The PDK used here is IHP SG13G2 with a modified .lib file: the timing, capacitance and power values were changed, while the .lef, .gds and wire RC files are unchanged. All results below are for the modified .lib, and differ from what the original PDK gives.

$ cat src/rtl/button_debouncer_multi.sv
// Purpose: N-channel push-button conditioner with press/release/long pulses; auto-repeat only when BTN_AUTO_REPEAT_EN is defined.
// Latency: press/release reported DEBOUNCE_CYCLES+2 edges after btn_in settles; every output is registered.
// Backpressure: none; pulses are single-cycle and unconditional.
module button_debouncer_multi #(
    parameter int N_CH            = 5,
    parameter int DEBOUNCE_CYCLES = 524288,
    parameter int LONG_CYCLES     = 134217727,
    parameter int REPEAT_CYCLES   = 16777216,
    parameter int CNT_W           = $clog2(LONG_CYCLES + 1)
) (
    input  logic            clk,
    input  logic            rst,
    input  logic [N_CH-1:0] btn_in,
    output logic [N_CH-1:0] level_out,
    output logic [N_CH-1:0] press_pulse,
    output logic [N_CH-1:0] release_pulse,
    output logic [N_CH-1:0] long_pulse,
    output logic [N_CH-1:0] repeat_pulse
);

    typedef enum logic [1:0] {
        ST_IDLE    = 2'd0,
        ST_PRESSED = 2'd1,
        ST_LONG    = 2'd2
    } state_t;

    // Counters fire on the edge where they would reach the target, hence the "last" values.
    localparam logic [CNT_W-1:0] DEB_LAST  = CNT_W'(DEBOUNCE_CYCLES - 1);
    localparam logic [CNT_W-1:0] HOLD_LAST = CNT_W'(LONG_CYCLES - 1);
    localparam logic [CNT_W-1:0] HOLD_SAT  = CNT_W'(LONG_CYCLES);

    // Elaborates to nothing; keeps every parameter referenced in the default build.
    if (DEBOUNCE_CYCLES < 1 || REPEAT_CYCLES < 1 || LONG_CYCLES <= DEBOUNCE_CYCLES) begin : g_cfg_invalid
    end

    for (genvar g = 0; g < N_CH; g++) begin : g_ch
        logic             sync1_q, sync2_q;
        state_t           state_q, state_d;
        logic [CNT_W-1:0] deb_cnt_q, deb_cnt_d;
        logic [CNT_W-1:0] hold_cnt_q, hold_cnt_d;
        logic             level_q, level_d;
        logic             press_q, press_d;
        logic             rel_q, rel_d;
        logic             long_q, long_d;
        logic             rel_hit;
`ifdef BTN_AUTO_REPEAT_EN
        localparam logic [CNT_W-1:0] REP_LAST = CNT_W'(REPEAT_CYCLES - 1);
        logic [CNT_W-1:0] rep_cnt_q, rep_cnt_d;
        logic             rep_q, rep_d;
`endif

        always_ff @(posedge clk) begin
            if (rst) begin
                sync1_q    <= 1'b0;
                sync2_q    <= 1'b0;
                state_q    <= ST_IDLE;
                deb_cnt_q  <= '0;
                hold_cnt_q <= '0;
                level_q    <= 1'b0;
                press_q    <= 1'b0;
                rel_q      <= 1'b0;
                long_q     <= 1'b0;
`ifdef BTN_AUTO_REPEAT_EN
                rep_cnt_q  <= '0;
                rep_q      <= 1'b0;
`endif
            end else begin
                sync1_q    <= btn_in[g];
                sync2_q    <= sync1_q;
                state_q    <= state_d;
                deb_cnt_q  <= deb_cnt_d;
                hold_cnt_q <= hold_cnt_d;
                level_q    <= level_d;
                press_q    <= press_d;
                rel_q      <= rel_d;
                long_q     <= long_d;
`ifdef BTN_AUTO_REPEAT_EN
                rep_cnt_q  <= rep_cnt_d;
                rep_q      <= rep_d;
`endif
            end
        end

        always_comb begin
            state_d    = state_q;
            deb_cnt_d  = deb_cnt_q;
            hold_cnt_d = hold_cnt_q;
            level_d    = level_q;
            press_d    = 1'b0;
            rel_d      = 1'b0;
            long_d     = 1'b0;
            rel_hit    = 1'b0;
`ifdef BTN_AUTO_REPEAT_EN
            rep_cnt_d  = rep_cnt_q;
            rep_d      = 1'b0;
`endif
            case (state_q)
                ST_IDLE: begin
                    level_d = 1'b0;
                    if (!sync2_q) begin
                        deb_cnt_d = '0;
                    end else if (deb_cnt_q == DEB_LAST) begin
                        state_d    = ST_PRESSED;
                        press_d    = 1'b1;
                        level_d    = 1'b1;
                        hold_cnt_d = '0;
                        deb_cnt_d  = '0;
                    end else begin
                        deb_cnt_d = deb_cnt_q + 1'b1;
                    end
                end
                ST_PRESSED, ST_LONG: begin
                    level_d   = 1'b1;
                    rel_hit   = !sync2_q && (deb_cnt_q == DEB_LAST);
                    deb_cnt_d = sync2_q ? '0 : deb_cnt_q + 1'b1;
                    if (state_q == ST_PRESSED) begin
                        hold_cnt_d = hold_cnt_q + 1'b1;
                    end
                    // Release outranks both long detection and a due repeat.
                    if (rel_hit) begin
                        state_d   = ST_IDLE;
                        rel_d     = 1'b1;
                        level_d   = 1'b0;
                        deb_cnt_d = '0;
                    end else if (state_q == ST_PRESSED && hold_cnt_q == HOLD_LAST) begin
                        state_d    = ST_LONG;
                        long_d     = 1'b1;
                        hold_cnt_d = HOLD_SAT;
`ifdef BTN_AUTO_REPEAT_EN
                        rep_cnt_d  = '0;
`endif
                    end else if (state_q == ST_LONG) begin
`ifdef BTN_AUTO_REPEAT_EN
                        if (rep_cnt_q == REP_LAST) begin
                            rep_d     = 1'b1;
                            rep_cnt_d = '0;
                        end else begin
                            rep_cnt_d = rep_cnt_q + 1'b1;
                        end
`endif
                    end
                end
                default: begin
                    state_d = ST_IDLE;
                end
            endcase
        end

        assign level_out[g]     = level_q;
        assign press_pulse[g]   = press_q;
        assign release_pulse[g] = rel_q;
        assign long_pulse[g]    = long_q;
`ifdef BTN_AUTO_REPEAT_EN
        assign repeat_pulse[g]  = rep_q;
`else
        assign repeat_pulse[g]  = 1'b0;
`endif
    end

endmodule

$ cat config.mk
export PLATFORM = ihp-sg13g2
export DESIGN_NAME = button_debouncer_multi
export DESIGN_NICKNAME = d
export VERILOG_FILES = /design/src/rtl/button_debouncer_multi.sv
export SDC_FILE = /design/constraint.sdc
export NUM_CORES = 1
export LEC_CHECK = 0
export BUFFER_PORTS_ARGS = -buffer_cell sg13g2_buf_2
export CAP_MARGIN = 20
export CELL_PAD_IN_SITES_DETAIL_PLACEMENT = 0
export CELL_PAD_IN_SITES_GLOBAL_PLACEMENT = 1
export CORE_ASPECT_RATIO = 0.9
export CORE_UTILIZATION = 45
export CTS_CLUSTER_SIZE = 4
export DETAILED_ROUTE_END_ITERATION = 6
export LIB_FILES = /design/modified/sg13g2_stdcell_typ_1p20V_25C.lib
export PLACE_DENSITY_LB_ADDON = 0.3
export SLEW_MARGIN = 5
export SYNTH_ARGS = -nofsm -noshare
export SYNTH_HDL_FRONTEND = slang
export SYNTH_SLANG_ARGS = --single-unit
$ cat constraint.sdc
create_clock -name clk -period 1.9 [get_ports clk]
set_input_delay 0 -clock clk [delete_from_list [all_inputs] [get_ports clk]]
set_output_delay 0 -clock clk [all_outputs]
set_load 0.01 [all_outputs]
$ cat ihp-sg13g2_excerpts/config.mk
# From ihp-sg13g2/config.mk (excerpt)
# A value set with ?= is a default, which the design's own settings replace.
export DONT_USE_CELLS += \
sg13g2_lgcp_1 \
sg13g2_sighold \
sg13g2_slgcp_1 \
sg13g2_dfrbp_2
export IO_PLACER_V ?= Metal2
export IO_PLACER_H ?= Metal3
export MIN_ROUTING_LAYER    ?= Metal2
export MAX_ROUTING_LAYER    ?= Metal5
$ cat ihp-sg13g2_excerpts/tech.lef
# From ihp-sg13g2/lef/sg13g2_tech.lef (excerpt)
LAYER Metal1
  TYPE ROUTING ;
  DIRECTION HORIZONTAL ;
  PITCH 0.42 ;
  WIDTH 0.16 ;
END Metal1
LAYER Metal2
  TYPE ROUTING ;
  DIRECTION VERTICAL ;
  PITCH 0.48 ;
  WIDTH 0.20 ;
END Metal2
LAYER Metal3
  TYPE ROUTING ;
  DIRECTION HORIZONTAL ;
  PITCH 0.42 ;
  WIDTH 0.20 ;
END Metal3
LAYER Metal4
  TYPE ROUTING ;
  DIRECTION VERTICAL ;
  PITCH 0.48 ;
  WIDTH 0.20 ;
END Metal4
LAYER Metal5
  TYPE ROUTING ;
  DIRECTION HORIZONTAL ;
  PITCH 0.42 ;
  WIDTH 0.20 ;
END Metal5
# From ihp-sg13g2/lef/sg13g2_stdcell.lef (excerpt)
SITE CoreSite
  CLASS CORE ;
  SIZE 0.48 BY 3.78 ;
END CoreSite
$ cat ihp-sg13g2_excerpts/setRC.tcl
# From ihp-sg13g2/setRC.tcl (excerpt)
# kohm/um and pF/um, for estimates until the routed wires are extracted.
set_layer_rc -layer Metal2 -resistance 2.53519E-03 -capacitance 1.69121E-04
set_layer_rc -layer Metal3 -resistance 1.54329E-03 -capacitance 1.82832E-04
set_layer_rc -layer Metal4 -resistance 6.31424E-04 -capacitance 1.66454E-04
set_layer_rc -layer Metal5 -resistance 6.84051E-04 -capacitance 8.57431E-05
set_wire_rc -signal -resistance 2.07259E-03 -capacitance 1.73072E-04
set_wire_rc -clock -resistance 2.48603E-03 -capacitance 1.44812E-04
$ cat ihp-sg13g2_excerpts/modified/cells.lib
/* modified .lib: these are not the original PDK's values */
/* An excerpt, not the whole library; the values are the modified ones that the flow read. It holds,
   for a selection of cell families, the type with the most instances after synthesis (run 1). Some
   cells of the worst setup path after synthesis (run 1) are included. Some of that path's arcs have
   their delay table, with only the index points near the path's slews and loads. The other tables
   are samples, cut to their first index points. Everything else is left out. */
/* /design/modified/sg13g2_stdcell_typ_1p20V_25C.lib (modified) */
library (sg13g2_stdcell_typ_1p20V_25C) {
  delay_model : table_lookup;
  capacitive_load_unit (1,pf);
  leakage_power_unit : "1pW";
  time_unit : "1ns";
  voltage_unit : "1V";
  input_threshold_pct_fall : 50;
  input_threshold_pct_rise : 50;
  nom_voltage : 1.2;
  output_threshold_pct_fall : 50;
  output_threshold_pct_rise : 50;
  slew_lower_threshold_pct_fall : 20;
  slew_lower_threshold_pct_rise : 20;
  slew_upper_threshold_pct_fall : 80;
  slew_upper_threshold_pct_rise : 80;
  power_lut_template (POWER_7x7ds1) {
    variable_1 : input_transition_time;
    variable_2 : total_output_net_capacitance;
  }
  lu_table_template (TIMING_DELAY_7x7ds1) {
    variable_1 : input_net_transition;
    variable_2 : total_output_net_capacitance;
  }
  power_lut_template (passive_POWER_7x1ds1) {
    variable_1 : input_transition_time;
  }
  cell (sg13g2_a21oi_1) {
    area : 9.072;
    cell_leakage_power : 70.9757;
    pin (Y) {
      direction : "output";
      function : "!((A1*A2)+B1)";
      timing () {
        related_pin : "A1";
        timing_sense : negative_unate;
        timing_type : combinational;
        cell_rise (TIMING_DELAY_7x7ds1) {
          index_1 ("0.0186, 0.0966, 0.174");
          index_2 ("0.001, 0.0234, 0.039");
          values ( \
            "0.0544158, 0.207295, 0.311734", \
            "0.0842714, 0.244948, 0.349878", \
            "0.100614, 0.276604, 0.38287" \
          );
        }
      }
    }
    pin (A1) {
      direction : "input";
      capacitance : 0.00244128;
    }
    pin (A2) {
      direction : "input";
      capacitance : 0.00247009;
    }
    pin (B1) {
      direction : "input";
      capacitance : 0.00233141;
    }
  }
  cell (sg13g2_and2_1) {
    area : 9.072;
    cell_leakage_power : 72.9333;
    pin (X) {
      direction : "output";
      function : "(A*B)";
      timing () {
        related_pin : "A";
        timing_sense : positive_unate;
        timing_type : combinational;
        cell_rise (TIMING_DELAY_7x7ds1) {
          index_1 ("0.0186, 0.0966");
          index_2 ("0.001, 0.0234");
          values ( \
            "0.0682864, 0.139134", \
            "0.101442, 0.173292" \
          );
        }
      }
    }
    pin (A) {
      direction : "input";
      capacitance : 0.00244086;
    }
    pin (B) {
      direction : "input";
      capacitance : 0.00243468;
    }
  }
  cell (sg13g2_buf_1) {
    area : 7.2576;
    cell_leakage_power : 66.1902;
    pin (X) {
      direction : "output";
      function : "A";
      internal_power () {
        related_pin : "A";
        rise_power (POWER_7x7ds1) {
          index_1 ("0.0186, 0.0966, 0.174");
          index_2 ("0.001, 0.0234, 0.039");
          values ( \
            "0.0054287, 0.0058182, 0.0058082", \
            "0.0051709, 0.00549015, 0.00556311", \
            "0.00520699, 0.00544119, 0.00544938" \
          );
        }
      }
    }
    pin (A) {
      direction : "input";
      capacitance : 0.00153911;
    }
  }
  cell (sg13g2_buf_4) {
    area : 14.5152;
    pin (X) {
      direction : "output";
      function : "A";
      timing () {
        related_pin : "A";
        timing_sense : positive_unate;
        timing_type : combinational;
        cell_fall (TIMING_DELAY_7x7ds1) {
          index_1 ("0.0186, 0.0966, 0.174");
          index_2 ("0.001, 0.0936");
          values ( \
            "0.0805535, 0.163373", \
            "0.1288, 0.212921", \
            "0.160637, 0.247449" \
          );
        }
      }
    }
    pin (A) {
      direction : "input";
      capacitance : 0.00251746;
    }
  }
  cell (sg13g2_dfrbpq_1) {
    area : 48.9888;
    cell_leakage_power : 265.468;
    pin (Q) {
      direction : "output";
      function : "IQ";
      timing () {
        related_pin : "CLK";
        timing_sense : non_unate;
        timing_type : rising_edge;
        cell_rise (TIMING_DELAY_7x7ds1) {
          index_1 ("0.0186, 0.0966, 0.174");
          index_2 ("0.001, 0.0234, 0.039");
          values ( \
            "0.162564, 0.230418, 0.275467", \
            "0.201638, 0.27009, 0.315259", \
            "0.228334, 0.29666, 0.341818" \
          );
        }
      }
    }
    pin (CLK) {
      direction : "input";
      capacitance : 0.00238192;
      internal_power () {
        rise_power (passive_POWER_7x1ds1) {
          index_1 ("0.0186, 0.0966");
          values ( \
            "0.0082851, 0.00799537" \
          );
        }
      }
    }
    pin (D) {
      direction : "input";
      capacitance : 0.00122087;
    }
    pin (RESET_B) {
      direction : "input";
      capacitance : 0.00437453;
    }
    ff (IQ,IQN) {
      clear : "RESET_B'";
      clocked_on : "CLK";
      next_state : "D";
    }
  }
  cell (sg13g2_inv_1) {
    area : 5.4432;
    cell_leakage_power : 56.7029;
    pin (Y) {
      direction : "output";
      function : "!(A)";
      timing () {
        related_pin : "A";
        timing_sense : negative_unate;
        timing_type : combinational;
        cell_rise (TIMING_DELAY_7x7ds1) {
          index_1 ("0.0186, 0.0966");
          index_2 ("0.001, 0.0234, 0.039");
          values ( \
            "0.0193308, 0.0798031, 0.120449", \
            "0.0374434, 0.119736, 0.162001" \
          );
        }
      }
    }
    pin (A) {
      direction : "input";
      capacitance : 0.00260938;
    }
  }
  cell (sg13g2_mux2_1) {
    area : 18.144;
    cell_leakage_power : 184.754;
    pin (X) {
      direction : "output";
      function : "(!S*A0)+(S*A1)";
      timing () {
        related_pin : "A0";
        timing_sense : positive_unate;
        timing_type : combinational;
        cell_rise (TIMING_DELAY_7x7ds1) {
          index_1 ("0.0186, 0.0966, 0.174");
          index_2 ("0.001, 0.0234, 0.039");
          values ( \
            "0.0863164, 0.163473, 0.211971", \
            "0.125117, 0.202637, 0.251241", \
            "0.151521, 0.230016, 0.278776" \
          );
        }
      }
    }
    pin (A0) {
      direction : "input";
      capacitance : 0.00228005;
    }
    pin (A1) {
      direction : "input";
      capacitance : 0.00236538;
    }
    pin (S) {
      direction : "input";
      capacitance : 0.00414125;
    }
  }
  cell (sg13g2_nand2_1) {
    area : 7.2576;
    cell_leakage_power : 42.2477;
    pin (Y) {
      direction : "output";
      function : "!(A*B)";
    }
    pin (A) {
      direction : "input";
      capacitance : 0.00285707;
    }
    pin (B) {
      direction : "input";
      capacitance : 0.00294834;
    }
  }
  cell (sg13g2_nand4_1) {
    area : 10.8864;
    pin (Y) {
      direction : "output";
      function : "!(A*B*C*D)";
      timing () {
        related_pin : "C";
        timing_sense : negative_unate;
        timing_type : combinational;
        cell_fall (TIMING_DELAY_7x7ds1) {
          index_1 ("0.174, 0.3294, 0.6408");
          index_2 ("0.001, 0.0234, 0.039");
          values ( \
            "0.131356, 0.335092, 0.467363", \
            "0.159684, 0.38519, 0.521685", \
            "0.197783, 0.470597, 0.619113" \
          );
        }
      }
    }
    pin (A) {
      direction : "input";
      capacitance : 0.00284232;
    }
    pin (B) {
      direction : "input";
      capacitance : 0.00298024;
    }
    pin (C) {
      direction : "input";
      capacitance : 0.00299878;
    }
    pin (D) {
      direction : "input";
      capacitance : 0.00296935;
    }
  }
  cell (sg13g2_nor2_1) {
    area : 7.2576;
    cell_leakage_power : 58.8757;
    pin (Y) {
      direction : "output";
      function : "!(A+B)";
      internal_power () {
        related_pin : "B";
        rise_power (POWER_7x7ds1) {
          index_1 ("0.0186, 0.0966, 0.174");
          index_2 ("0.001, 0.0234, 0.039");
          values ( \
            "0.00214703, 0.00254861, 0.00255102", \
            "0.00206685, 0.00230515, 0.00233929", \
            "0.00221496, 0.00228389, 0.00230219" \
          );
        }
      }
    }
    pin (A) {
      direction : "input";
      capacitance : 0.00231092;
    }
    pin (B) {
      direction : "input";
      capacitance : 0.00221849;
    }
  }
  cell (sg13g2_nor4_2) {
    area : 21.7728;
    pin (Y) {
      direction : "output";
      function : "!(A+B+C+D)";
      timing () {
        related_pin : "A";
        timing_sense : negative_unate;
        timing_type : combinational;
        cell_rise (TIMING_DELAY_7x7ds1) {
          index_1 ("0.0186, 0.0966");
          index_2 ("0.001, 0.0468, 0.078");
          values ( \
            "0.150125, 0.521254, 0.770167", \
            "0.184491, 0.556362, 0.806169" \
          );
        }
      }
    }
    pin (A) {
      direction : "input";
      capacitance : 0.00437675;
    }
    pin (B) {
      direction : "input";
      capacitance : 0.00434504;
    }
    pin (C) {
      direction : "input";
      capacitance : 0.00431077;
    }
    pin (D) {
      direction : "input";
      capacitance : 0.00420582;
    }
  }
  cell (sg13g2_o21ai_1) {
    area : 9.072;
    cell_leakage_power : 79.7832;
    pin (Y) {
      direction : "output";
      function : "!((A1+A2)*B1)";
      timing () {
        related_pin : "A1";
        timing_sense : negative_unate;
        timing_type : combinational;
        cell_fall (TIMING_DELAY_7x7ds1) {
          index_1 ("0.0186, 0.0966");
          index_2 ("0.001, 0.0234");
          values ( \
            "0.0463427, 0.141384", \
            "0.0732122, 0.176555" \
          );
        }
      }
    }
    pin (A1) {
      direction : "input";
      capacitance : 0.00259609;
    }
    pin (A2) {
      direction : "input";
      capacitance : 0.00257226;
    }
    pin (B1) {
      direction : "input";
      capacitance : 0.00247142;
    }
  }
  cell (sg13g2_or3_1) {
    area : 12.7008;
    cell_leakage_power : 85.3461;
    pin (X) {
      direction : "output";
      function : "(A+B+C)";
      timing () {
        related_pin : "A";
        timing_sense : positive_unate;
        timing_type : combinational;
        cell_rise (TIMING_DELAY_7x7ds1) {
          index_1 ("0.0186, 0.0966, 0.174");
          index_2 ("0.001, 0.0234, 0.039");
          values ( \
            "0.0490629, 0.10047, 0.133689", \
            "0.0801359, 0.131843, 0.165032", \
            "0.101262, 0.153798, 0.186958" \
          );
        }
      }
    }
    pin (A) {
      direction : "input";
      capacitance : 0.002698;
    }
    pin (B) {
      direction : "input";
      capacitance : 0.00262874;
    }
    pin (C) {
      direction : "input";
      capacitance : 0.0024992;
    }
  }
  cell (sg13g2_tiehi) {
    area : 7.2576;
    cell_leakage_power : 34.8397;
    pin (L_HI) {
      direction : "output";
      function : "1";
    }
  }
  cell (sg13g2_xor2_1) {
    area : 14.5152;
    cell_leakage_power : 177.424;
    pin (X) {
      direction : "output";
      function : "(A^B)";
      timing () {
        related_pin : "A";
        timing_sense : non_unate;
        timing_type : combinational;
        cell_rise (TIMING_DELAY_7x7ds1) {
          index_1 ("0.0186, 0.0966, 0.174");
          index_2 ("0.001, 0.0234, 0.039");
          values ( \
            "0.0804549, 0.261214, 0.385015", \
            "0.119655, 0.306561, 0.430765", \
            "0.143645, 0.344733, 0.469977" \
          );
        }
      }
    }
    pin (A) {
      direction : "input";
      capacitance : 0.00465367;
    }
    pin (B) {
      direction : "input";
      capacitance : 0.00415984;
    }
  }
}
(results with the modified .lib)
Yosys cells after proc, flatten, opt, wreduce, memory -nomap -nowiden:

Cells that the tools add are included.
W data, S select, Z words.

* register bits after elaboration: 310
* logic and storage cells: 265

* $add $sub $neg: 10
* eq/ne operators: 35
* muxes and demuxes: 110
* bitwise gates (word level): 10
* reduce and logical (&&, ||, !) cells: 55

Operators by type and width (number)
* $mux W27: 45
* $pmux W27 S2: 10
* $add A27 B1 Y27 const B: 10
* $eq A27 B19 Y1 const B: 5
* $eq A27 B27 Y1 const B: 5
* $mux W2: 20
* $reduce_and A3 Y1: 10
* $reduce_or A2 Y1: 15
* $mux W1: 25
* $ne A2 B2 Y1 const B: 10
* $pmux W2 S2: 5
* $ne A3 B3 Y1 const B: 5
* $reduce_or A3 Y1: 5
* $eq A2 B1 Y1 const B: 5
* $eq A2 B2 Y1 const B: 5
* $logic_and A1 B1 Y1: 10
* $logic_not A2 Y1: 5
* $not A1 Y1: 10
* $pmux W1 S2: 5
* $reduce_bool A2 Y1: 5
* $logic_not A1 Y1: 5

Depth between registers and ports, before layout:

Gate-level depths: netlist (run 1).

* word-level depth: 5
* gate-level depth with buffers: 11
* depth with buffers taken out: 5

Worst setup path before layout (run 1):

Ideal clock, no wire load.

* kind: reg-to-reg
* from: register g_ch[4].deb_cnt_q[8]
* to: register g_ch[4].hold_cnt_q[4]
* setup time: 126 ps
* data arrival time: 1398 ps
* required time: 1774 ps
* setup slack: 376 ps
* cell stages (with the launch flop): 11
* clock period less this slack: 1524 ps
* path through: dfrbpq_1 buf_8 nand3_1 buf_4 nor4_2 nand4_1 buf_4 o21ai_1 buf_8 buf_16 o21ai_1

* cells in the longest elaborated chain, start to end: 4
* elaborated cells on any way between the ends: 6
* classes of those cells: 2 x eq/ne; 2 x mux; 2 x reduce/logical

RTL lines
* start: declaration: line 39 `logic [CNT_W-1:0] deb_cnt_q, deb_cnt_d;`
* start signal: assignment: line 71 `deb_cnt_q <= deb_cnt_d;`
* $eq A27 B19 Y1 (*): line 102, 114
* $logic_and A1 B1 Y1: line 114 `rel_hit = !sync2_q && (deb_cnt_q == DEB_LAST);`
* $mux W27: line 120 `if (rel_hit) begin`
* $pmux W27 S2: line 97 `case (state_q)`
* end signal: assignment: line 72 `hold_cnt_q <= hold_cnt_d;`
* end: declaration: line 40 `logic [CNT_W-1:0] hold_cnt_q, hold_cnt_d;`

Mark *: on every way between the ends. The rest lies on a longest branch, timed or not.
A chain may end at the register's enable or synchronous reset.

Worst setup path after layout (run 1):

* from: register g_ch[2].deb_cnt_q[12]
* to: register g_ch[2].hold_cnt_q[12]

* cells in the longest elaborated chain, start to end: 4
* elaborated cells on any way between the ends: 6
* classes of those cells: 2 x eq/ne; 2 x mux; 2 x reduce/logical

RTL lines (line)
* start: declaration: 39
* start signal: assignment: 71
* $eq A27 B19 Y1 (*): 102, 114
* $logic_and A1 B1 Y1: 114
* $mux W27: 120
* $pmux W27 S2: 97
* end signal: assignment: 72
* end: declaration: 40

Marks and branches as above.

Cells and area after synthesis (run 1), for the excerpt's cell types:

Cells by type
* dfrbpq_1: number 310, total area 15186.5 um2
* buf_1: number 302, total area 2191.8 um2
* nor2_1: number 205, total area 1487.8 um2
* nand2_1: number 120, total area 870.9 um2
* nand4_1: number 114, total area 1241.0 um2
* a21oi_1: number 110, total area 997.9 um2
* xor2_1: number 101, total area 1466.0 um2
* o21ai_1: number 88, total area 798.3 um2
* inv_1: number 80, total area 435.5 um2
* and2_1: number 54, total area 489.9 um2
* or3_1: number 29, total area 368.3 um2
* buf_4: number 17, total area 246.8 um2
* nor4_2: number 9, total area 196.0 um2
* mux2_1: number 7, total area 127.0 um2
* tiehi: number 1, total area 7.3 um2
* other types (20): number 599, total area 6770.7 um2
* all cells: number 2146, total area 32881.8 um2

Cell delays on the worst setup path before layout (run 1):

Ideal clock, no wire load.

* kind: reg-to-reg
* clock arrival at the launching flip-flop: 0.0000 ns

Arc by arc
* dfrbpq_1: pins CLK to Q, edges rise to rise, slew at the input 0.0000 ns, fanout 1, output load 0.0059 pF, cell delay 0.1681 ns
* buf_8: pins A to X, edges rise to rise, slew at the input 0.0375 ns, fanout 3, output load 0.0103 pF, cell delay 0.0886 ns
* nand3_1: pins C to Y, edges rise to fall, slew at the input 0.0254 ns, fanout 1, output load 0.0024 pF, cell delay 0.0727 ns
* buf_4: pins A to X, edges fall to fall, slew at the input 0.0505 ns, fanout 4, output load 0.0133 pF, cell delay 0.1114 ns
* nor4_2: pins A to Y, edges fall to rise, slew at the input 0.0340 ns, fanout 5, output load 0.0139 pF, cell delay 0.2616 ns
* nand4_1: pins C to Y, edges rise to fall, slew at the input 0.2474 ns, fanout 1, output load 0.0024 pF, cell delay 0.1582 ns
* buf_4: pins A to X, edges fall to fall, slew at the input 0.1027 ns, fanout 9, output load 0.0228 pF, cell delay 0.1511 ns
* o21ai_1: pins A2 to Y, edges fall to rise, slew at the input 0.0450 ns, fanout 1, output load 0.0059 pF, cell delay 0.1036 ns
* buf_8: pins A to X, edges rise to rise, slew at the input 0.0976 ns, fanout 7, output load 0.0350 pF, cell delay 0.1387 ns
* buf_16: pins A to X, edges rise to rise, slew at the input 0.0441 ns, fanout 10, output load 0.0238 pF, cell delay 0.0939 ns
* o21ai_1: pins A1 to Y, edges rise to fall, slew at the input 0.0273 ns, fanout 1, output load 0.0012 pF, cell delay 0.0503 ns

* data arrival time: 1.3983 ns
* required time: 1.7742 ns
* setup slack: 0.3759 ns

(results with the modified .lib)
==> impl_results.html, run 1 <==
<table>
<tr><th>Metric</th><th>Value</th></tr>
<tr><th colspan="2">Layout</th></tr>
<tr><td>Fraction of final layout cells sized beyond drive strength 1</td><td>6.296%</td></tr>
<tr><td>Filler Cells Inserted</td><td>roughly 4000</td></tr>
<tr><td>FF+latch area</td><td>15190 µm²</td></tr>
<tr><td>Area Growth Syn to Fin</td><td>13.29%</td></tr>
<tr><td>Post-route cell area</td><td>37250 µm²</td></tr>
<tr><td>Area of the multi-input gates</td><td>13590 µm²</td></tr>
<tr><td>Final net count</td><td>2309</td></tr>
<tr><td>N_diodes</td><td>0</td></tr>
<tr><th colspan="2">Power</th></tr>
<tr><td>Peak VDD IR</td><td>0.01456 V</td></tr>
<tr><td>Leakage power</td><td>about 1400 nW</td></tr>
<tr><td>Power density relative to cell area</td><td>about 430 nW/µm²</td></tr>
<tr><th colspan="2">Timing</th></tr>
<tr><td>Unrepaired setup endpoints after global routing</td><td>false</td></tr>
<tr><td>Clock tree skew after final layout</td><td>roughly 0.008 ns</td></tr>
<tr><td>Number of endpoints with negative hold slack in the final report</td><td>0</td></tr>
<tr><td>Final setup margin</td><td>slightly below 0.2 ns</td></tr>
<tr><td>Max-fanout violation count</td><td>1</td></tr>
<tr><td>Share of the clock period used by the worst path</td><td>between 80% and 90%</td></tr>
<tr><td>Final number of setup-violating endpoints</td><td>0</td></tr>
<tr><td>Accumulated negative setup slack</td><td>0 ns</td></tr>
<tr><td>Shortest clock period the worst path allows after layout</td><td>1.707 ns</td></tr>
<tr><td>Max Freq</td><td>roughly 0.6 GHz</td></tr>
<tr><td>Max Slew Vio Count</td><td>0</td></tr>
<tr><td>Slew at the pin with the worst max-slew slack</td><td>approximately 0.47 ns</td></tr>
<tr><td>Slew margin rel.</td><td>about four fifths</td></tr>
<tr><th colspan="2">Critical path</th></tr>
<tr><td>Class of the most critical setup path</td><td>flip-flop to flip-flop</td></tr>
<tr><td>Reg2reg start</td><td>g_ch[2].deb_cnt_q[12]$_SDFFE_PP0P_</td></tr>
<tr><td>Beginning of the critical path</td><td>g_ch[2].deb_cnt_q[12]$_SDFFE_PP0P_</td></tr>
<tr><td>Number of cells on the worst reg-to-reg path</td><td>7</td></tr>
<tr><td>Worst setup path end</td><td>g_ch[2].hold_cnt_q[12]$_SDFFE_PP0P_</td></tr>
<tr><td>Worst Path Arrival</td><td>slightly below 2 ns</td></tr>
<tr><td>Endpoint class of the critical path</td><td>flip-flop</td></tr>
<tr><td>Required time of the worst setup path</td><td>approximately 2.1 ns</td></tr>
<tr><td>Flop2flop setup slack</td><td>roughly 0.19 ns</td></tr>
<tr><td>Reg-to-reg endpoint</td><td>g_ch[2].hold_cnt_q[12]$_SDFFE_PP0P_</td></tr>
<tr><td>CP startpoint kind</td><td>flip-flop</td></tr>
<tr><td>Crit path max fanout</td><td>7</td></tr>
<tr><th colspan="2">Global routing</th></tr>
<tr><td>Number of antenna violations at the first check in global routing</td><td>0</td></tr>
<tr><td>Via count of the first global-routing pass</td><td>approximately 14000</td></tr>
<tr><td>First-pass GRT wire length</td><td>between 80 and 90 mm</td></tr>
<tr><td>Pin count of the biggest net entering global routing</td><td>17</td></tr>
<tr><td>GRT Total Usage</td><td>6.786%</td></tr>
<tr><td>Aggregate global routing overflow</td><td>0</td></tr>
<tr><th colspan="2">Placed design</th></tr>
<tr><td>Post-detailed-placement half-perimeter wirelength</td><td>34.66 mm</td></tr>
<tr><td>Placer's final routability congestion estimate</td><td>0.4477</td></tr>
<tr><td>Instance area at placement</td><td>32760 µm²</td></tr>
<tr><td>Post-placement worst setup slack</td><td>0.1465 ns</td></tr>
<tr><td>Input/output buffers</td><td>26</td></tr>
<tr><th colspan="2">Clock network</th></tr>
<tr><td>Worst-path clk slew</td><td>roughly 0.030 ns</td></tr>
<tr><td>Maximum root-to-sink buffer count</td><td>3</td></tr>
<tr><td>Max H-tree Level</td><td>4</td></tr>
<tr><td>Number of clock buffers inserted by TritonCTS</td><td>between 90 and 100</td></tr>
<tr><td>Clock sink total</td><td>310</td></tr>
<tr><td>Cell at the root of the clock tree</td><td>sg13g2_buf_16</td></tr>
<tr><td>Clock tree from TritonCTS</td><td>done</td></tr>
<tr><td>Clock network latency to the later pin of the worst-skew pair</td><td>roughly 0.38 ns</td></tr>
<tr><th colspan="2">Floorplanning</th></tr>
<tr><td>Effective utilization at floorplan</td><td>between 40% and 50%</td></tr>
<tr><td>Chip height</td><td>~290 µm</td></tr>
<tr><td>Number of placement rows</td><td>67</td></tr>
<tr><td>Die width</td><td>roughly 320 µm</td></tr>
<tr><td>DIE AREA</td><td>93240 µm²</td></tr>
<tr><td>Count of inserted tapcells</td><td>0</td></tr>
<tr><td>Core area</td><td>72090 µm²</td></tr>
<tr><td>Boundary Pins</td><td>32</td></tr>
<tr><th colspan="2">Route</th></tr>
<tr><td>Number of optimization iterations in the first detailed-route pass</td><td>4</td></tr>
<tr><td>Antenna Nets Post-Route</td><td>0</td></tr>
<tr><td>Vias per std cell</td><td>roughly 5.8</td></tr>
<tr><td>Final Routed Wirelength</td><td>between 40 and 50 mm</td></tr>
<tr><td>Detail-routed net length per standard cell</td><td>just over 20 µm</td></tr>
<tr><td>Via count of the routed design</td><td>~13000</td></tr>
<tr><td>Detailed-route DRC error count</td><td>0</td></tr>
<tr><td>Drt initial violations</td><td>550</td></tr>
<tr><th colspan="2">Logic synthesis</th></tr>
<tr><td>Post-Synthesis Mean Instance Area</td><td>15.32 µm²</td></tr>
<tr><td>Flops &amp; latches, synth</td><td>310</td></tr>
<tr><td>Predominant post-synthesis flop cell</td><td>sg13g2_dfrbpq_1</td></tr>
<tr><td>Sequential area share after synthesis</td><td>about 46%</td></tr>
<tr><td>Yosys warns</td><td>1</td></tr>
<tr><td>Post-synthesis instance total</td><td>between 2000 and 2500</td></tr>
<tr><td>Total standard cell area after synthesis</td><td>32880 µm²</td></tr>
<tr><td>Synth unique cells</td><td>35</td></tr>
<tr><th colspan="2">Status</th></tr>
<tr><td>Status</td><td>finished with violations</td></tr>
<tr><td>Failing checks</td><td>fanout limit</td></tr>
<tr><th colspan="2">Min path</th></tr>
<tr><td>Path class of the lowest-slack min-delay path</td><td>input pin to flip-flop</td></tr>
<tr><th colspan="2">Flow run</th></tr>
<tr><td>Count of maximum capacitance violations</td><td>0</td></tr>
</table>
==> per-layer routing <==
layer	wire length [µm]	global-route usage, %	vias up
Metal4	523	0	4
Metal3	21220	11.35	131
Metal1	-	-	7353
Metal2	26010	16.23	5928
Metal5	14	0	-
==> report_power, final <==
group          total (mW)  switching [mW]  internal [mW]
Clock                9.13            2.14           7.00
Combinational       0.184           0.141         0.0427
Sequential           6.66          0.0109           6.64
==> synthesized netlist by cell type (2+ instances only) <==
master           count  area [µm²]
sg13g2_a21o_1       21       266.7
sg13g2_a21oi_1     110       997.9
sg13g2_a221oi_1     30       435.5
sg13g2_a22oi_1      16       173.6
sg13g2_and2_1       54       489.9
sg13g2_and3_1       30       381.0
sg13g2_and4_1       38       551.6
sg13g2_buf_1       302        2192
sg13g2_buf_16        2       90.72
sg13g2_buf_2        90       816.5
sg13g2_buf_4        17       246.8
sg13g2_buf_8        13       306.6
sg13g2_dfrbpq_1    310       15190
sg13g2_inv_1        80       435.5
sg13g2_mux2_1        7       127.0
sg13g2_nand2_1     120       870.9
sg13g2_nand2b_1     24       217.7
sg13g2_nand3_1     109       988.8
sg13g2_nand3b_1     18       228.6
sg13g2_nand4_1     114        1241
sg13g2_nor2_1      205        1488
sg13g2_nor2b_1      23       208.7
sg13g2_nor3_1       56       508.0
sg13g2_nor4_1       52       566.1
sg13g2_nor4_2        9       196.0
sg13g2_o21ai_1      88       798.3
sg13g2_or2_1        15       136.1
sg13g2_or3_1        29       368.3
sg13g2_or4_1         7       101.6
sg13g2_xnor2_1      52       754.8
sg13g2_xor2_1      101        1466
==> layout make-up <==
class / instances / area share [%]
repair buffers: 170 / 3.609
multi-input cells: 1330 / 36.49
flip-flops and latches: 310 / 40.77
tie cells: 315 / 6.137
clock inverters: 1 / 0.01948
clock buffers: 97 / 11.81
inverters: 80 / 1.169
==> state kept, by name, summed over array words and instances, names as in the netlist <==
signal / count
g_ch.sync1_q: 5
g_ch.hold_cnt_q: 135
g_ch.level_q: 5
g_ch.long_q: 5
g_ch.press_q: 5
g_ch.sync2_q: 5
g_ch.rel_q: 5
g_ch.deb_cnt_q: 135
g_ch.state_q: 10
==> cell families after synthesis <==
group                     share of synthesized area, %
DFF                                              46.19
buffers and inverters                            12.43
xor gates and xnor gates                         6.754
other                                          0.04414
muxes                                           0.3863
and+or+nand+nor                                  26.03
AOI/OAI and AO/OA                                8.170
==> placed cells by master (no fill, tap or decap), types with 7 or more instances in the layout <==
cell type and count:
sg13g2_or4_1 7, sg13g2_o21ai_1 88, sg13g2_inv_1 80, sg13g2_and2_1 54
sg13g2_a21o_1 21, sg13g2_nor2b_1 23, sg13g2_nand2b_1 24, sg13g2_a221oi_1 30
sg13g2_a21oi_1 110, sg13g2_xor2_1 101, sg13g2_buf_2 36, sg13g2_nand3b_1 18
sg13g2_tiehi 310, sg13g2_nor4_2 9, sg13g2_and3_1 30, sg13g2_dfrbpq_1 310
sg13g2_nor3_1 56, sg13g2_nor4_1 52, sg13g2_nand2_1 120, sg13g2_mux2_1 7
sg13g2_xnor2_1 52, sg13g2_or3_1 29, sg13g2_a22oi_1 16, sg13g2_buf_16 97
sg13g2_nor2_1 205, sg13g2_or2_1 15, sg13g2_nand4_1 114, sg13g2_nand3_1 109
sg13g2_buf_1 129, sg13g2_and4_1 38
==> worst min path at each step <==
stage	cells after the start	slack, ns	end	from
after floorplan	1	0.11	g_ch[0].sync1_q$_SDFF_PP0_	btn_in[0]
after global placement	2	0.20	g_ch[1].sync1_q$_SDFF_PP0_	btn_in[1]
after detailed placement	2	0.20	g_ch[1].sync1_q$_SDFF_PP0_	btn_in[1]
after CTS	4	0.11	g_ch[1].deb_cnt_q[18]$_SDFFE_PP0P_	rst
after global routing	4	0.14	g_ch[1].deb_cnt_q[18]$_SDFFE_PP0P_	rst
final	4	0.11	g_ch[1].deb_cnt_q[18]$_SDFFE_PP0P_	rst
==> what timing repair did <==
| item | CTS | global route |
|---|---|---|
| hold buffers | 5 | 0 |
| resized for setup | 0 | 0 |
| setup buffers | 0 | 1 |
| setup endpoints to repair | 0 | 16 |
| hold endpoints to repair | 5 | 0 |
==> worst max-delay path, stage by stage (launching register included) <==
cell             delay [ns]
sg13g2_dfrbpq_1        0.23
sg13g2_nand4_1         0.19
sg13g2_nor4_1          0.35
sg13g2_nand4_1         0.15
sg13g2_buf_1           0.22
sg13g2_buf_1           0.20
sg13g2_nand2_1         0.12
sg13g2_a221oi_1        0.10
==> through the flow <==
| step | util [%] | total power [mW] | cells | hold slack, ns |
|---|---|---|---|---|
| 3_3_place_gp | 45.44 | 6.882 | 2199 | 0.1959 |
| 3_5_place_dp | 45.44 | 6.883 | 2199 | 0.1993 |
| 6_report | 51.68 | 15.97 | 2303 | 0.1132 |
| 4_1_cts | 51.66 | 16.10 | 2302 | 0.1054 |
| 5_1_grt | 51.68 | 16.45 | 2303 | 0.1403 |
| 2_1_floorplan | - | 6.856 | 2459 | 0.1111 |
No activity file was read; power rests on OpenSTA's default activity.
==> run 2, diff against run 1 <==
--- a/config.mk
+++ b/config.mk
@@ -17,3 +17,2 @@
 export PLACE_DENSITY_LB_ADDON = 0.3
-export SLEW_MARGIN = 5
 export SYNTH_ARGS = -nofsm -noshare
==> constraint.sdc (replaced) <==
create_clock -name clk -period 1.9 [get_ports clk]
set_input_delay 0.38 -clock clk [delete_from_list [all_inputs] [get_ports clk]]
set_output_delay 0.38 -clock clk [all_outputs]
set_load 0.01 [all_outputs]
(results with the modified .lib)
==> run 2 against run 1 <==
Net effect:
- the flow still finishes with violations (fanout limit)
- flip-flop and latch count unchanged
- die area unchanged
- final cell count up 0.13%
- design area about the same
- setup slack worse by 0.017 ns
- sequential share of layout area about the same
- via count up 0.72%
- sequential power about the same
- worst hold slack better by 0.089 ns
- count of clock-buffer cells in the layout unchanged
- non-clock buffer count up 3
- highest routed layer is now Metal4
==> impl_results.html, run 2 (synthesis results as in run 1) <==
<table>
<tr><th>Metric</th><th>Value</th></tr>
<tr><th colspan="2">Status</th></tr>
<tr><td>Status</td><td>finished with violations</td></tr>
<tr><td>Failing checks</td><td>fanout limit</td></tr>
<tr><th colspan="2">Global routing</th></tr>
<tr><td>Pin count of the biggest net entering global routing</td><td>17</td></tr>
<tr><td>Via count of the first global-routing pass</td><td>between 10000 and 15000</td></tr>
<tr><td>First-pass GRT wire length</td><td>81.40 mm</td></tr>
<tr><td>Aggregate global routing overflow</td><td>0</td></tr>
<tr><td>GRT Total Usage</td><td>6.860%</td></tr>
<tr><td>Number of antenna violations at the first check in global routing</td><td>0</td></tr>
<tr><th colspan="2">Critical path</th></tr>
<tr><td>Worst Path Arrival</td><td>1.97 ns</td></tr>
<tr><td>Worst stage delay on the critical path</td><td>around 0.29 ns</td></tr>
<tr><td>Required time of the worst setup path</td><td>~2.1 ns</td></tr>
<tr><td>Flop2flop setup slack</td><td>~0.18 ns</td></tr>
<tr><td>Endpoint class of the critical path</td><td>flip-flop</td></tr>
<tr><td>Reg-to-reg endpoint</td><td>g_ch[2].hold_cnt_q[13]$_SDFFE_PP0P_</td></tr>
<tr><td>Reg2reg start</td><td>g_ch[2].hold_cnt_q[6]$_SDFFE_PP0P_</td></tr>
<tr><td>Number of cells on the worst reg-to-reg path</td><td>7</td></tr>
<tr><td>Critical path cell sequence</td><td>nand4_1, nor4_1, buf_2, buf_1, nand4_1, a22oi_1, o21ai_1</td></tr>
<tr><td>Combined buffer and inverter count along the critical path</td><td>2</td></tr>
<tr><td>Class of the most critical setup path</td><td>flip-flop to flip-flop</td></tr>
<tr><td>Crit path max fanout</td><td>8</td></tr>
<tr><td>Cell family with the largest share of critical-path delay</td><td>simple AND/OR/NAND/NOR gates</td></tr>
<tr><td>Crit-path slowest cell</td><td>sg13g2_nor4_1</td></tr>
<tr><td>Crit path top cell by count</td><td>sg13g2_nand4_1</td></tr>
<tr><td>CP startpoint kind</td><td>flip-flop</td></tr>
<tr><th colspan="2">Timing</th></tr>
<tr><td>Unrepaired setup endpoints after global routing</td><td>false</td></tr>
<tr><td>Max Freq</td><td>~0.58 GHz</td></tr>
<tr><td>Shortest clock period the worst path allows after layout</td><td>1.724 ns</td></tr>
<tr><td>Max Slew Vio Count</td><td>0</td></tr>
<tr><td>Max-fanout violation count</td><td>1</td></tr>
<tr><td>Number of endpoints with negative hold slack in the final report</td><td>0</td></tr>
<tr><td>Accumulated negative setup slack</td><td>0 ns</td></tr>
<tr><td>Clock tree skew after final layout</td><td>between 0.007 and 0.008 ns</td></tr>
<tr><td>Final number of setup-violating endpoints</td><td>0</td></tr>
<tr><td>Final setup margin</td><td>~0.18 ns</td></tr>
<tr><td>Slew at the pin with the worst max-slew slack</td><td>0.5856 ns</td></tr>
<tr><td>Share of the clock period used by the worst path</td><td>90.74%</td></tr>
<tr><td>Slew margin rel.</td><td>about three quarters</td></tr>
<tr><th colspan="2">Clock network</th></tr>
<tr><td>Clock tree from TritonCTS</td><td>done</td></tr>
<tr><td>Clock sink total</td><td>a little over 300</td></tr>
<tr><td>Cell at the root of the clock tree</td><td>sg13g2_buf_16</td></tr>
<tr><td>Maximum root-to-sink buffer count</td><td>3</td></tr>
<tr><td>Max H-tree Level</td><td>4</td></tr>
<tr><td>Worst-path clk slew</td><td>about 0.030 ns</td></tr>
<tr><td>Clock network latency to the later pin of the worst-skew pair</td><td>roughly 0.37 ns</td></tr>
<tr><td>Number of hold buffers added after cts</td><td>0</td></tr>
<tr><td>Number of clock buffers inserted by TritonCTS</td><td>95</td></tr>
<tr><th colspan="2">Layout</th></tr>
<tr><td>Post-Layout Cell Count</td><td>around 2300</td></tr>
<tr><td>N_diodes</td><td>0</td></tr>
<tr><td>Most frequent cells in the layout</td><td>sg13g2_dfrbpq_1 (310), sg13g2_tiehi (310), sg13g2_nor2_1 (205)</td></tr>
<tr><td>Area Growth Syn to Fin</td><td>13.24%</td></tr>
<tr><td>Filler Cells Inserted</td><td>a little over 4000</td></tr>
<tr><td>Regs by FF count</td><td>g_ch.deb_cnt_q x135, g_ch.hold_cnt_q x135, g_ch.state_q x10</td></tr>
<tr><td>Fraction of final layout cells sized beyond drive strength 1</td><td>6.331%</td></tr>
<tr><td>Final net count</td><td>between 2000 and 2500</td></tr>
<tr><th colspan="2">Floorplanning</th></tr>
<tr><td>Chip height</td><td>291.4 µm</td></tr>
<tr><td>Boundary Pins</td><td>32</td></tr>
<tr><td>Core area</td><td>72090 µm²</td></tr>
<tr><td>Count of inserted tapcells</td><td>0</td></tr>
<tr><td>Number of placement rows</td><td>67</td></tr>
<tr><td>Effective utilization at floorplan</td><td>a little under half</td></tr>
<tr><td>DIE AREA</td><td>approximately 93000 µm²</td></tr>
<tr><td>Die width</td><td>approximately 320 µm</td></tr>
<tr><th colspan="2">Route</th></tr>
<tr><td>Via count of the routed design</td><td>between 10000 and 15000</td></tr>
<tr><td>Antenna Nets Post-Route</td><td>0</td></tr>
<tr><td>Routed wl Metal3</td><td>between 20 and 25 mm</td></tr>
<tr><td>Detailed-route DRC error count</td><td>0</td></tr>
<tr><td>Vias per std cell</td><td>between 5 and 6</td></tr>
<tr><td>Final Routed Wirelength</td><td>between 40 and 50 mm</td></tr>
<tr><td>Metal2 WL</td><td>between 20 and 30 mm</td></tr>
<tr><td>Routed length on Metal4</td><td>between 600 and 700 µm</td></tr>
<tr><td>Number of optimization iterations in the first detailed-route pass</td><td>5</td></tr>
<tr><td>Detail-routed net length per standard cell</td><td>between 20 and 25 µm</td></tr>
<tr><td>Drt initial violations</td><td>about 540</td></tr>
<tr><th colspan="2">Min path</th></tr>
<tr><td>Number of cells on the worst hold path</td><td>2</td></tr>
<tr><td>Worst-case hold path end point</td><td>g_ch[3].sync1_q$_SDFF_PP0_</td></tr>
<tr><td>Startpoint of the tightest hold check path</td><td>btn_in[3]</td></tr>
<tr><td>Path class of the lowest-slack min-delay path</td><td>input pin to flip-flop</td></tr>
<tr><th colspan="2">Placed design</th></tr>
<tr><td>Post-placement worst setup slack</td><td>roughly 0.19 ns</td></tr>
<tr><td>Number of cells after detailed placement</td><td>around 2200</td></tr>
<tr><td>Post-detailed-placement half-perimeter wirelength</td><td>~35 mm</td></tr>
<tr><td>Input/output buffers</td><td>26</td></tr>
<tr><td>Placer's final routability congestion estimate</td><td>roughly 0.45</td></tr>
<tr><th colspan="2">Flow run</th></tr>
<tr><td>Count of maximum capacitance violations</td><td>0</td></tr>
<tr><th colspan="2">Power</th></tr>
<tr><td>Peak VDD IR</td><td>0.006151 V</td></tr>
<tr><td>Leakage power</td><td>around 1400 nW</td></tr>
<tr><td>Power density relative to cell area</td><td>429.1 nW/µm²</td></tr>
<tr><td>Overall power consumption</td><td>~16 mW</td></tr>
</table>
## run 2: report_power, final
| group | internal, mW | total, mW | switching, mW |
|---|---|---|---|
| Clock | 7.00 | 9.15 | 2.15 |
| Combinational | 0.0368 | 0.179 | 0.142 |
| Sequential | 6.64 | 6.65 | 0.0103 |
## run 2: through the flow
step / instance area (µm²) / hold WS (ns) / util [%]
after floorplan: 35150 / 0.2741 / -
after global placement: 32810 / 0.2792 / 45.52
after detailed placement: 32810 / 0.2826 / 45.52
after CTS: 37220 / 0.1573 / 51.63
after global routing: 37240 / 0.1524 / 51.65
final: 37240 / 0.2017 / 51.65
## run 2: worst max path at each step
stage / from / to / cells past startpoint
after floorplan: g_ch[4].deb_cnt_q[8]$_SDFFE_PP0P_ / g_ch[4].hold_cnt_q[4]$_SDFFE_PP0P_ / 10
after global placement: g_ch[2].deb_cnt_q[13]$_SDFFE_PP0P_ / g_ch[2].hold_cnt_q[10]$_SDFFE_PP0P_ / 6
after detailed placement: rst / g_ch[0].hold_cnt_q[23]$_SDFFE_PP0P_ / 8
after CTS: g_ch[1].deb_cnt_q[24]$_SDFFE_PP0P_ / g_ch[1].hold_cnt_q[5]$_SDFFE_PP0P_ / 6
after global routing: g_ch[1].state_q[0]$_SDFFE_PP0P_ / g_ch[1].deb_cnt_q[6]$_SDFFE_PP0P_ / 6
final: g_ch[2].hold_cnt_q[6]$_SDFFE_PP0P_ / g_ch[2].hold_cnt_q[13]$_SDFFE_PP0P_ / 7
## run 2: area by class of cell
cell class	count	area (µm²)	area share, %
clock buffer	97	4400	11.82
clock inverter	1	7.258	0.01949
inverter	80	435.5	1.169
multi-input combinational	1330	13600	36.52
sequential	310	15190	40.79
tie	315	2286	6.140
timing repair buffer	173	1321	3.547
## run 2: layer usage
| layer | up-vias | track usage (%) | part of all wire [%] |
|---|---|---|---|
| Metal5 | - | 0 | 0 |
| Metal1 | 7353 | - | - |
| Metal2 | 6010 | 16.58 | 54 |
| Metal3 | 150 | 11.30 | 44 |
| Metal4 | 0 | 0.05036 | 1.3 |
## run 2: repair_timing
action | in CTS | in global routing
setup endpoints to repair | 0 | 3
resized for setup | 0 | 1
setup buffers | 0 | 1
==> run 3, diff against run 2 <==
CTS_BUF_LIST = sg13g2_buf_4   (was unset)
(results with the modified .lib)
==> run 3 against run 2 <==
Net effect:
- the run still ends with fanout limit unresolved
- sequential power about the same
- clock power decreased by 64%
- total power is 37% lower
- final cell count rose by 0.48%
- global-route usage barely moved
- critical path depth stayed put
- flip-flop and latch count unchanged
- sequential share of layout area up 3.3 points
- setup slack better by 0.024 ns
- maximum frequency rose by 1.4%
- worst hold slack got worse by 0.11 ns
- critical path type unchanged
- critical endpoint unchanged
- largest cell class unchanged
==> impl_results.html, run 3 (synthesis results as in run 1) <==
<table>
<tr><th>Metric</th><th>Value</th></tr>
<tr><th colspan="2">Status</th></tr>
<tr><td>Failing checks</td><td>fanout limit</td></tr>
<tr><td>Status</td><td>finished with violations</td></tr>
<tr><th colspan="2">Timing</th></tr>
<tr><td>Shortest clock period the worst path allows after layout</td><td>between 1.5 and 2 ns</td></tr>
<tr><td>Unrepaired setup endpoints after global routing</td><td>false</td></tr>
<tr><td>Final number of setup-violating endpoints</td><td>0</td></tr>
<tr><td>Max Slew Vio Count</td><td>0</td></tr>
<tr><td>Worst hold-check slack</td><td>about 0.093 ns</td></tr>
<tr><td>Accumulated negative setup slack</td><td>0 ns</td></tr>
<tr><td>Slew margin rel.</td><td>roughly 77%</td></tr>
<tr><td>Max-fanout violation count</td><td>1</td></tr>
<tr><td>Number of endpoints with negative hold slack in the final report</td><td>0</td></tr>
<tr><td>Slew at the pin with the worst max-slew slack</td><td>0.5785 ns</td></tr>
<tr><td>Max Freq</td><td>roughly 0.59 GHz</td></tr>
<tr><td>Share of the clock period used by the worst path</td><td>about nine tenths</td></tr>
<tr><td>Clock tree skew after final layout</td><td>0.02597 ns</td></tr>
<tr><th colspan="2">Floorplanning</th></tr>
<tr><td>Die width</td><td>319.9 µm</td></tr>
<tr><td>Effective utilization at floorplan</td><td>45.61%</td></tr>
<tr><td>Boundary Pins</td><td>32</td></tr>
<tr><td>Core area</td><td>72090 µm²</td></tr>
<tr><td>Chip height</td><td>~290 µm</td></tr>
<tr><td>Number of placement rows</td><td>67</td></tr>
<tr><td>DIE AREA</td><td>approximately 93000 µm²</td></tr>
<tr><td>Count of inserted tapcells</td><td>0</td></tr>
<tr><th colspan="2">Min path</th></tr>
<tr><td>Path class of the lowest-slack min-delay path</td><td>input pin to flip-flop</td></tr>
<tr><th colspan="2">Critical path</th></tr>
<tr><td>Endpoint class of the critical path</td><td>flip-flop</td></tr>
<tr><td>Crit path max fanout</td><td>8</td></tr>
<tr><td>Worst Path Arrival</td><td>approximately 2.1 ns</td></tr>
<tr><td>Critical path cell sequence</td><td>nand4_1, nor4_2, buf_2, buf_1, nand4_1, a22oi_1, o21ai_1</td></tr>
<tr><td>Flop2flop setup slack</td><td>~0.2 ns</td></tr>
<tr><td>Crit-path slowest cell</td><td>sg13g2_dfrbpq_1</td></tr>
<tr><td>Worst stage delay on the critical path</td><td>~0.26 ns</td></tr>
<tr><td>Crit path top cell by count</td><td>sg13g2_nand4_1</td></tr>
<tr><td>CP startpoint kind</td><td>flip-flop</td></tr>
<tr><td>Required time of the worst setup path</td><td>approximately 2.3 ns</td></tr>
<tr><td>Class of the most critical setup path</td><td>flip-flop to flip-flop</td></tr>
<tr><th colspan="2">Clock network</th></tr>
<tr><td>Clock tree from TritonCTS</td><td>done</td></tr>
<tr><td>Clock network latency to the later pin of the worst-skew pair</td><td>roughly 0.56 ns</td></tr>
<tr><td>Clock sink total</td><td>310</td></tr>
<tr><td>Maximum root-to-sink buffer count</td><td>3</td></tr>
<tr><td>Number of clock buffers inserted by TritonCTS</td><td>96</td></tr>
<tr><td>Cell at the root of the clock tree</td><td>sg13g2_buf_4</td></tr>
<tr><td>Max H-tree Level</td><td>4</td></tr>
<tr><td>Worst-path clk slew</td><td>about 0.050 ns</td></tr>
<tr><th colspan="2">Global routing</th></tr>
<tr><td>Pin count of the biggest net entering global routing</td><td>17</td></tr>
<tr><td>First-pass GRT wire length</td><td>80.78 mm</td></tr>
<tr><td>GRT Total Usage</td><td>about 6.8%</td></tr>
<tr><td>Aggregate global routing overflow</td><td>0</td></tr>
<tr><td>Via count of the first global-routing pass</td><td>between 10000 and 15000</td></tr>
<tr><td>Number of antenna violations at the first check in global routing</td><td>0</td></tr>
<tr><th colspan="2">Placed design</th></tr>
<tr><td>Input/output buffers</td><td>26</td></tr>
<tr><td>Post-detailed-placement half-perimeter wirelength</td><td>between 30 and 40 mm</td></tr>
<tr><td>Placer's final routability congestion estimate</td><td>0.4496</td></tr>
<tr><th colspan="2">Layout</th></tr>
<tr><td>Fraction of final layout cells sized beyond drive strength 1</td><td>6.474%</td></tr>
<tr><td>N_diodes</td><td>0</td></tr>
<tr><td>Regs by FF count</td><td>g_ch.deb_cnt_q x135, g_ch.hold_cnt_q x135, g_ch.state_q x10</td></tr>
<tr><td>Final net count</td><td>between 2000 and 2500</td></tr>
<tr><td>Filler Cells Inserted</td><td>between 4000 and 5000</td></tr>
<tr><td>Area Growth Syn to Fin</td><td>4.662%</td></tr>
<tr><td>Most frequent cells in the layout</td><td>sg13g2_dfrbpq_1 (310), sg13g2_tiehi (310), sg13g2_nor2_1 (205)</td></tr>
<tr><th colspan="2">Route</th></tr>
<tr><td>Final Routed Wirelength</td><td>about 48 mm</td></tr>
<tr><td>Drt initial violations</td><td>around 580</td></tr>
<tr><td>Via count of the routed design</td><td>roughly 13000</td></tr>
<tr><td>Detail-routed net length per standard cell</td><td>between 20 and 25 µm</td></tr>
<tr><td>Antenna Nets Post-Route</td><td>0</td></tr>
<tr><td>Number of optimization iterations in the first detailed-route pass</td><td>5</td></tr>
<tr><td>Vias per std cell</td><td>5.803</td></tr>
<tr><td>Detailed-route DRC error count</td><td>0</td></tr>
<tr><th colspan="2">Power</th></tr>
<tr><td>Power density relative to cell area</td><td>a little under 300 nW/µm²</td></tr>
<tr><td>Leakage power</td><td>between 1000 and 1500 nW</td></tr>
<tr><td>Peak VDD IR</td><td>0.005705 V</td></tr>
<tr><th colspan="2">Flow run</th></tr>
<tr><td>Count of maximum capacitance violations</td><td>0</td></tr>
</table>
-- run 3: stage by stage --
step	area [µm²]	setup WS [ns]	utilization [%]	total power, mW	cells
after floorplan	35150	0.3759	-	6.856	2459
after global placement	32810	0.1871	45.52	6.881	2207
after detailed placement	32810	0.1871	45.52	6.884	2207
after CTS	34390	0.1713	47.71	10.24	2315
after global routing	34420	0.006021	47.74	10.60	2317
final	34420	0.1995	47.74	10.14	2317
-- run 3: metal layers --
metal,GRT usage (%),wire (µm),up-vias
Metal1,-,-,7361
Metal2,16.26,25960,5931
Metal3,11.41,21340,153
Metal4,0.02747,630,0
Metal5,0,0,-
-- run 3: critical path, delay by kind of cell, from the launching register on --
kind | cells | cell delay, ns
compound gates | 2 | 0.21
flops | 1 | 0.26
buf+inv | 2 | 0.42
simple gates | 3 | 0.68
-- run 3: final cells by class --
type / count / area (µm²) / share of cell area [%]
Multi-Input combinational cell: 1330 / 13600 / 39.53
Clock buffer: 103 / 1495 / 4.344
Sequential cell: 310 / 15190 / 44.13
Tie cell: 315 / 2286 / 6.643
Timing Repair Buffer: 179 / 1408 / 4.091
Inverter: 80 / 435.5 / 1.265
-- run 3: path summary, 6_finish.rpt --
kind | to | cells past startpoint | start
worst max-delay path | g_ch[2].hold_cnt_q[13]$_SDFFE_PP0P_ | 7 | g_ch[2].hold_cnt_q[6]$_SDFFE_PP0P_
worst min-delay path | g_ch[4].press_q$_SDFF_PP0_ | 2 | rst
worst max register to register | g_ch[2].hold_cnt_q[13]$_SDFFE_PP0P_ | 7 | g_ch[2].hold_cnt_q[6]$_SDFFE_PP0P_
worst min register to register | g_ch[4].sync2_q$_SDFF_PP0_ | 1 | g_ch[4].sync1_q$_SDFF_PP0_
-- run 3: where the power goes --
part	internal, mW	switching (mW)	total, mW
logic	0.0425	0.143	0.185
clock network	1.86	1.47	3.33
registers	6.61	0.0104	6.62
total	8.52	1.62	10.1
-- run 3: timing repair --
action	in CTS	in global routing
endpoints found under the setup margin	0	2
hold buffers	5	0
gates resized for setup	0	1
setup buffers	0	2
endpoints found under the hold margin	5	0
